`src/rtl/multicycle_mips_core.sv`:
```
`default_nettype none
// multicycle_mips_core: multi-cycle MIPS subset with a unified ready-handshake memory port. Rev 1.0
// Define MCPU_PERF_CNT_EN to add the cycle_cnt / instret_cnt outputs.
module multicycle_mips_core #(
  parameter logic [31:0] RESET_PC  = 32'h0000_3000,
  parameter logic [31:0] HALT_WORD = 32'h0FC0_0000,
  parameter int          ADDR_W    = 32
) (
  input  logic              clk,
  input  logic              reset,
  output logic [ADDR_W-1:0] mem_addr,
  output logic              mem_rd,
  output logic              mem_wr,
  output logic [31:0]       mem_wdata,
  input  logic [31:0]       mem_rdata,
  input  logic              mem_ready,
  output logic              halted,
  output logic              illegal,
  output logic [ADDR_W-1:0] dbg_pc
`ifdef MCPU_PERF_CNT_EN
  ,
  output logic [31:0]       cycle_cnt,
  output logic [31:0]       instret_cnt
`endif
);

  localparam logic [5:0] OP_RTYPE = 6'h00;
  localparam logic [5:0] OP_LW    = 6'h23;
  localparam logic [5:0] OP_SW    = 6'h2B;
  localparam logic [5:0] OP_BEQ   = 6'h04;
  localparam logic [5:0] OP_ADDI  = 6'h08;
  localparam logic [5:0] OP_J     = 6'h02;
  localparam logic [5:0] FN_ADD   = 6'h20;
  localparam logic [5:0] FN_SUB   = 6'h22;
  localparam logic [5:0] FN_AND   = 6'h24;
  localparam logic [5:0] FN_OR    = 6'h25;
  localparam logic [5:0] FN_SLT   = 6'h2A;

  typedef enum logic [2:0] {
    S_FETCH  = 3'd0,
    S_DECODE = 3'd1,
    S_EXEC   = 3'd2,
    S_MEM    = 3'd3,
    S_WB     = 3'd4,
    S_HALT   = 3'd5
  } state_t;

  state_t              state_q, state_d;
  logic [ADDR_W-1:0]   pc_q, pc_d, target_q, target_d;
  logic [31:0]         ir_q, ir_d, a_q, a_d, b_q, b_d;
  logic [31:0]         alu_q, alu_d, mdr_q, mdr_d;
  logic                illegal_q, illegal_d;
  logic [31:0]         rf_q [32];
  logic [31:0]         rf_d [32];

  logic [5:0]  w_op, w_funct;
  logic [4:0]  w_rs, w_rt, w_rd, w_dest;
  logic [31:0] w_sext, w_opnd, w_alu, w_pc32, w_wb_val;
  logic        w_rtype_ok, w_supported, w_req_rd, w_req_wr;

  assign w_op     = ir_q[31:26];
  assign w_rs     = ir_q[25:21];
  assign w_rt     = ir_q[20:16];
  assign w_rd     = ir_q[15:11];
  assign w_funct  = ir_q[5:0];
  assign w_sext   = {{16{ir_q[15]}}, ir_q[15:0]};
  assign w_pc32   = 32'(pc_q);
  assign w_opnd   = (w_op == OP_RTYPE) ? b_q : w_sext;
  assign w_dest   = (w_op == OP_RTYPE) ? w_rd : w_rt;
  assign w_wb_val = (w_op == OP_LW) ? mdr_q : alu_q;

  assign w_rtype_ok  = (w_op == OP_RTYPE) &&
                       ((w_funct == FN_ADD) || (w_funct == FN_SUB) || (w_funct == FN_AND) ||
                        (w_funct == FN_OR)  || (w_funct == FN_SLT));
  assign w_supported = w_rtype_ok || (w_op == OP_LW) || (w_op == OP_SW) ||
                       (w_op == OP_BEQ) || (w_op == OP_ADDI) || (w_op == OP_J);

  always_comb begin
    w_alu = a_q + w_opnd;
    if (w_op == OP_RTYPE) begin
      case (w_funct)
        FN_SUB:  w_alu = a_q - b_q;
        FN_AND:  w_alu = a_q & b_q;
        FN_OR:   w_alu = a_q | b_q;
        FN_SLT:  w_alu = {31'b0, ($signed(a_q) < $signed(b_q))};
        default: w_alu = a_q + b_q;
      endcase
    end
  end

  always_comb begin
    state_d   = state_q;
    pc_d      = pc_q;
    ir_d      = ir_q;
    a_d       = a_q;
    b_d       = b_q;
    target_d  = target_q;
    alu_d     = alu_q;
    mdr_d     = mdr_q;
    illegal_d = illegal_q;
    rf_d      = rf_q;
    w_req_rd  = 1'b0;
    w_req_wr  = 1'b0;
    mem_addr  = pc_q;
    case (state_q)
      S_FETCH: begin
        w_req_rd = 1'b1;
        if (mem_ready) begin
          ir_d    = mem_rdata;
          pc_d    = pc_q + ADDR_W'(4);
          state_d = S_DECODE;
        end
      end
      S_DECODE: begin
        a_d      = rf_q[w_rs];
        b_d      = rf_q[w_rt];
        target_d = ADDR_W'(w_pc32 + (w_sext << 2));
        if (ir_q == HALT_WORD) begin
          state_d = S_HALT;
        end else if (!w_supported) begin
          state_d   = S_HALT;
          illegal_d = 1'b1;
        end else begin
          state_d = S_EXEC;
        end
      end
      S_EXEC: begin
        alu_d = w_alu;
        case (w_op)
          OP_BEQ: begin
            if (a_q == b_q) pc_d = target_q;
            state_d = S_FETCH;
          end
          OP_J: begin
            pc_d    = ADDR_W'({w_pc32[31:28], ir_q[25:0], 2'b00});
            state_d = S_FETCH;
          end
          OP_LW, OP_SW: state_d = S_MEM;
          default:      state_d = S_WB;
        endcase
      end
      S_MEM: begin
        // Data address is forced word aligned; low address bits are never driven.
        mem_addr = ADDR_W'({alu_q[31:2], 2'b00});
        w_req_rd = (w_op == OP_LW);
        w_req_wr = (w_op != OP_LW);
        if (mem_ready) begin
          if (w_op == OP_LW) begin
            mdr_d   = mem_rdata;
            state_d = S_WB;
          end else begin
            state_d = S_FETCH;
          end
        end
      end
      S_WB: begin
        if (w_dest != 5'd0) rf_d[w_dest] = w_wb_val;
        state_d = S_FETCH;
      end
      S_HALT:  state_d = S_HALT;
      default: state_d = S_FETCH;
    endcase
  end

  always_ff @(posedge clk or negedge reset) begin
    if (!reset) begin
      state_q   <= S_FETCH;
      pc_q      <= ADDR_W'(RESET_PC);
      ir_q      <= '0;
      a_q       <= '0;
      b_q       <= '0;
      target_q  <= '0;
      alu_q     <= '0;
      mdr_q     <= '0;
      illegal_q <= 1'b0;
      for (int i = 0; i < 32; i++) rf_q[i] <= '0;
    end else begin
      state_q   <= state_d;
      pc_q      <= pc_d;
      ir_q      <= ir_d;
      a_q       <= a_d;
      b_q       <= b_d;
      target_q  <= target_d;
      alu_q     <= alu_d;
      mdr_q     <= mdr_d;
      illegal_q <= illegal_d;
      rf_q      <= rf_d;
    end
  end

  // Requests are gated by reset so they fall the instant reset is asserted.
  assign mem_rd    = w_req_rd & reset;
  assign mem_wr    = w_req_wr & reset;
  assign mem_wdata = b_q;
  assign halted    = (state_q == S_HALT);
  assign illegal   = illegal_q;
  assign dbg_pc    = pc_q;

`ifdef MCPU_PERF_CNT_EN
  logic [31:0] cycle_cnt_q, cycle_cnt_d, instret_cnt_q, instret_cnt_d;
  logic        w_retire;

  always_comb begin
    case (state_q)
      S_EXEC:  w_retire = (w_op == OP_BEQ) || (w_op == OP_J);
      S_MEM:   w_retire = mem_ready && (w_op == OP_SW);
      S_WB:    w_retire = 1'b1;
      default: w_retire = 1'b0;
    endcase
    cycle_cnt_d   = (state_q != S_HALT) ? cycle_cnt_q + 32'd1 : cycle_cnt_q;
    instret_cnt_d = w_retire ? instret_cnt_q + 32'd1 : instret_cnt_q;
  end

  always_ff @(posedge clk or negedge reset) begin
    if (!reset) begin
      cycle_cnt_q   <= '0;
      instret_cnt_q <= '0;
    end else begin
      cycle_cnt_q   <= cycle_cnt_d;
      instret_cnt_q <= instret_cnt_d;
    end
  end

  assign cycle_cnt   = cycle_cnt_q;
  assign instret_cnt = instret_cnt_q;
`else
  // Performance counters are not built in this configuration.
`endif

endmodule
`default_nettype wire
```
`config.mk`:
```
export PLATFORM = ihp-sg13g2
export DESIGN_NAME = multicycle_mips_core
export DESIGN_NICKNAME = d
export VERILOG_FILES = /design/src/rtl/multicycle_mips_core.sv
export SDC_FILE = /design/constraint.sdc
export NUM_CORES = 2
export LEC_CHECK = 0
export ABC_AREA = 1
export BUFFER_PORTS_ARGS = -buffer_cell sg13g2_buf_2
export CAP_MARGIN = 20
export CORE_UTILIZATION = 35
export DETAILED_ROUTE_END_ITERATION = 16
export GPL_TIMING_DRIVEN = 0
export SYNTH_ARGS = -nofsm -noshare
export SYNTH_HDL_FRONTEND = slang
export SYNTH_SLANG_ARGS = --single-unit
```
`constraint.sdc`:
```
create_clock -name clk -period 6.13 [get_ports clk]
set_input_delay 0.3065 -clock clk [delete_from_list [all_inputs] [get_ports clk]]
set_output_delay 0.3065 -clock clk [all_outputs]
set_load 0.01 [all_outputs]
```
After elaboration in Yosys (flattened, before gate mapping)
Cells that the tools add are included.

$add $sub $neg: 5. Order comparisons: 5. Equality and inequality tests: 25. Multiplexer cells: 28. Bitwise logic cells: 9. Reductions and logical operators: 24.

Operators with widths (number): $bwmux W1024 (1); $mux W32 (11); $bmux W32 S5 (2); $demux W32 S5 (1); $pmux W32 S2 (2); $pmux W32 S4 (1); $add A32 B32 Y32 (3); $eq A6 B6 Y1 const B (7); $add A32 B3 Y32 const B (1); $and A32 B32 Y32 (1); $eq A32 B28 Y1 const B (1); $eq A32 B32 Y1 (1); $lt A32 B32 Y1 (1); $or A32 B32 Y32 (1); $sub A32 B32 Y32 (1); $ge A6 B6 Y1 const B (3); $not A5 Y6 (3); $mux W3 (5); $pmux W3 S5 (1); $ne A2 B2 Y1 const B (5); $logic_or A1 B1 Y1 (9); $eq A3 B2 Y1 const B (2); $eq A3 B3 Y1 const B (2); $eq A6 B2 Y1 const B (1); other kinds (22) (30).

Register bits after elaboration: 1252. Output and inout port bits: 100. Word-level logic and storage cells: 138.

Depth between registers and ports, before layout
Word-level depth: 14. Gate-level depth with buffers: 51. Depth with buffers taken out: 50.

Worst setup path before layout
OpenSTA, ideal clock, no wires.

Path type: reg-to-reg. From: register pc_q[2], in the netlist dbg_pc[2]. To: register pc_q[31], in the netlist dbg_pc[31]. Arrival: 2.961 ns. Data required time: 6.001 ns. Setup slack: 3.041 ns. Stages on the path, launching flop included: 51. Clock period less this slack: 3.089 ns. Cells stage by stage: dfrbpq_1 -> buf_16 -> nand2_2 -> nor2_2 -> inv_4 -> nor2_2 -> inv_4 -> nor2_2 -> inv_4 -> nor2_2 -> inv_4 -> nor3_2 -> inv_2 -> nor2_2 -> inv_2 -> nor2_2 -> inv_4 -> nor2_2 -> (+15 left out) -> nor2_2 -> inv_4 -> nor2_2 -> inv_4 -> nor2_2 -> inv_4 -> nor2_2 -> inv_4 -> nor2_2 -> inv_4 -> nor2_2 -> nand2_2 -> nor2_2 -> nand2_2 -> nor3_2 -> xnor2_1 -> o21ai_1 -> o21ai_1.

Word-level cells in the longest chain between the ends: 3.

Ends and longest elaborated chain: from (decl) (RTL line 49) `logic [ADDR_W-1:0] pc_q, pc_d, target_q, target_d;`; from (signal assigned) (RTL line 168) `pc_q <= ADDR_W'(RESET_PC);`; from (signal assigned) (RTL line 179) `pc_q <= pc_d;`; $add A32 B3 Y32 (RTL line 110) `pc_d = pc_q + ADDR_W'(4);`; $mux W32 (RTL line 108) `if (mem_ready) begin`; $pmux W32 S2 (RTL line 105) `case (state_q)`.

Every way passes these cells. The select of a mux whose other input is x is not followed. A chain may end at the register's enable or synchronous reset.

Final worst setup path
From: register ir_q[23]. To: register a_q[6].

Word-level cells in the longest chain between the ends: 4.

Ends and longest elaborated chain: from (decl) (RTL line 50) `logic [31:0] ir_q, ir_d, a_q, a_d, b_q, b_d;`; from (signal assigned) (RTL line 180) `ir_q <= ir_d;`; $not A5 Y6 (not written as such) (RTL line 115) `a_d = rf_q[w_rs];`; $bmux W32 S5 (RTL line 115); $mux W32 (not written as such) (2 in a row) (RTL line 115); to (signal assigned) (RTL line 170) `a_q <= '0;`; to (signal assigned) (RTL line 181) `a_q <= a_d;`; to (decl) (RTL line 50).

Every way passes these cells. The select of a mux whose other input is x is not followed.

==> flow_summary_export.csv <==
group,metric,value,unit
place,dp_hpwl,604000,um
sta,relSlewSlack,61.6,%
clock_tree,h-tree-depth,5,
sta,finalSetupViolCount,0,
route,ant_nets,0,
sta,whs,0.293,ns
sta,hold_viol_final,0,
synthesis,yosysTopAreaCell,"dfrbpq_1",
outcome,violations,"DRC, fanout limit",
global_routing,grtUsageTotal,21.5,%
die,initial_core_util,35.3,%
setup_path,worstSetupPathType,"register to register",
setup_path,crit_path_top_delay_cell,"buf_1",
pwr,vdd_drop_max,0.0131,V
sta,rsz0062_at_grt,"false",
clock_tree,cts_root_buffer,"buf_16",
synthesis,yosysSeqAreaShare,44.8,%
die,ios,135,
setup_path,max_stage_delay,0.71,ns
sta,final.min_clock_period,5.21,ns
setup_path,crit_required,6.49,ns
final_layout,fin_util,40.2,%
sta,clock_skew,0.0633,ns
die,dieArea,426000,um2
setup_path,crit_chain,"buf_1 -> buf_1 -> buf_1 -> buf_1 -> buf_1 -> buf_1 -> buf_1 -> buf_1 -> o21ai_1 -> nand3_1 -> nand3_1 -> o21ai_1 -> o21ai_1",
clock_tree,cts_tree,"built",
setup_path,critPathMostFrequentCell,"buf_1",
hold_path,hp-class,"register to register",
synthesis,avgSynthCellArea,13.4,um2
sta,fmax,0.192,GHz
pwr,leakage,14800,nW
global_routing,grt_max_degree,17,
outcome,status,"complete, but fails checks",
clock_tree,clk_pin_slew,0.03,ns
sta,tightestPinTransition,0.962,ns
place,place.gp.congestion,0.803,
synthesis,netlist_area,133000,um2
synthesis,synth.most_common_cell,"o21ai_1",
route,drtIter0Drc,21300,
route,vias,100000,
flow_run,drv_cap,0,
place,io_buffers,134,
final_layout,nNetsFinal,11400,
pwr,p_per_area,295,nW/um2
global_routing,grt_pass1_wl,940000,um
route,viasPerCell,8.83,
clock_tree,insertion_delay,0.52,ns
setup_path,start_kind,"register",
die,die-width,652,um
global_routing,antenna_found_initial,14,
synthesis,synth.top_cell.area_share,44.8,%
synthesis,synthTopCellsByCount,"1914 x o21ai_1, 1565 x nand2_1, 1332 x a21oi_1",
route,wl,748000,um
sta,setup_tns,0,ns
clock_tree,clockBufferDepth,4,
route,drc,13,
global_routing,grt_overflow,0,
synthesis,ys_top_cells_by_area,"dfrbpq_1 45%, o21ai_1 13%, a21oi_1 9.1%",
clock_tree,cts_sinks,1220,
route,firstDrtPassIters,17,
synthesis,syn-num-nets,9984,
final_layout,area_growth,13.9,%
sta,fanout_violations,3,
sta,drv_slew,0,
synthesis,yosysWarningCount,1,
setup_path,cp.arrival,5.57,ns
synthesis,synth_cells,9949,
route,drt-wirelength-per-cell,66.0,um
global_routing,grt_pass1_vias,84900,
die,rows,162,
die,nWellTaps,0,
sta,period_share,84.9,%
die,coreArea,378000,um2
die,die_h,652,um
setup_path,end_kind,"register",
synthesis,ys.flop_type,"dfrbpq_1",
clock_tree,cts_made_buffers,202,
synthesis,synth.distinct_cells,37,
synthesis,synth_seq_cells,1220,
setup_path,cp_max_fo,8,
final_layout,n_fill_cell,23900,
final_layout,layout-drive-gt1-share,5.57,%
==> logic make-up after synthesis <==
| kind of cell | Yosys count | share of synthesized area [%] |
|---|---|---|
| muxes | 38 | 0.517 |
| DFF | 1220 | 44.8 |
| buffers and inverters | 2086 | 11.1 |
| xor gates and xnor gates | 73 | 0.794 |
| AOI/OAI and AO/OA | 3661 | 25.7 |
| and+or+nand+nor | 2871 | 17.1 |
==> layout make-up <==
type / count / area, um2 / area share [%]
antenna: 9 / 49.0 / 0.0322
clock inverter: 1 / 10.9 / 0.00717
buffer: 983 / 8540 / 5.62
timing repair buffer: 1162 / 8980 / 5.91
multi-input combinational: 6643 / 58900 / 38.8
inverter: 1103 / 6230 / 4.10
sequential: 1220 / 59800 / 39.3
clock buffer: 209 / 9480 / 6.24
==> per-layer routing <==
metal	GRT usage, %	vias to the layer above	wire (um)	share of wire, %
Metal3	31.7	12200	271000	36
Metal1	-	36800	-	-
Metal4	14.5	6967	175000	23
Metal2	35.4	44000	215000	29
Metal5	5.52	-	86800	12
==> state kept, by name (all words and copies together) (netlist names) <==
name and count:
mdr_q 32, state_q 3, a_q 32, dbg_pc 32, alu_q 32, illegal 1, target_q 32, mem_wdata 32
rf_q 992, ir_q 32
==> power breakdown <==
group          internal (mW)  switching (mW)
logic                   4.70            17.5
clock network           4.97            2.74
registers               13.9            1.03
total                   23.6            21.2
==> worst max-delay path: cells and delay by family, from the launching register on <==
family                 cells  cell delay [ns]
and+or+nand+nor            2             0.54
DFF                        1             0.17
buffers and inverters      8             3.26
AOI/OAI and AO/OA          3             0.96
==> path summary, 6_finish.rpt <==
kind                                    endpoint  slack (ns)                   from  depth (start not counted)
max in group asynchronous  rf_q[608]$_DFFE_PN0P_        4.10                  reset                          7
max reg2reg                   a_q[6]$_DFFE_PN0P_        0.92   ir_q[23]$_DFFE_PN0P_                         13
max                           a_q[6]$_DFFE_PN0P_        0.92   ir_q[23]$_DFFE_PN0P_                         13
min reg2reg                rf_q[745]$_DFFE_PN0P_        0.29  rf_q[745]$_DFFE_PN0P_                          2
min                        rf_q[745]$_DFFE_PN0P_        0.29  rf_q[745]$_DFFE_PN0P_                          2
min in group asynchronous  rf_q[941]$_DFFE_PN0P_        0.68                  reset                          3
==> cell usage in the layout, fill, tap and decap left out, types with 8 or more instances in the layout <==
cell type      synthesis  layout
a21o_1               103     103
a21oi_1             1332    1332
a21oi_2                8       8
a221oi_1              31      31
a22oi_1              273     273
and2_1                38      38
antennanp              0       9
buf_1                901    1896
buf_16                12     221
buf_2                  4     138
buf_4                 15      15
buf_8                 51      51
dfrbpq_1            1220    1220
dlygate4sd3_1          0      33
inv_1               1032    1032
inv_2                 45      45
inv_4                 26      27
mux2_1                38      38
nand2_1             1565    1565
nand2_2               73      73
nand2b_1              70      70
nand3_1              408     408
nand3b_1              27      27
nand4_1               53      53
nor2_1               478     478
nor2_2                45      45
nor2b_1               32      32
nor3_1                52      52
nor4_1                17      17
o21ai_1             1914    1914
xnor2_1               50      50
xor2_1                23      23
==> per-stage QoR <==
| step | area (um2) | cells | power (mW) | setup slack, ns |
|---|---|---|---|---|
| floorplan | 133000 | 9949 | 23.4 | 3.04 |
| global placement | 135000 | 10100 | 33.2 | -10.97 |
| detailed placement | 142000 | 11100 | 34.5 | 1.50 |
| CTS | 152000 | 11300 | 42.0 | 1.46 |
| global route | 152000 | 11300 | 43.7 | 1.40 |
| finish | 152000 | 11300 | 44.8 | 0.923 |
==> what timing repair did <==
action,4_1_cts,5_1_grt
setup buffers,0,0
hold buffers,33,0
endpoints found under the hold margin,66,0
gates resized for setup,0,0
Note: power is estimated with default switching activity, not from simulation.
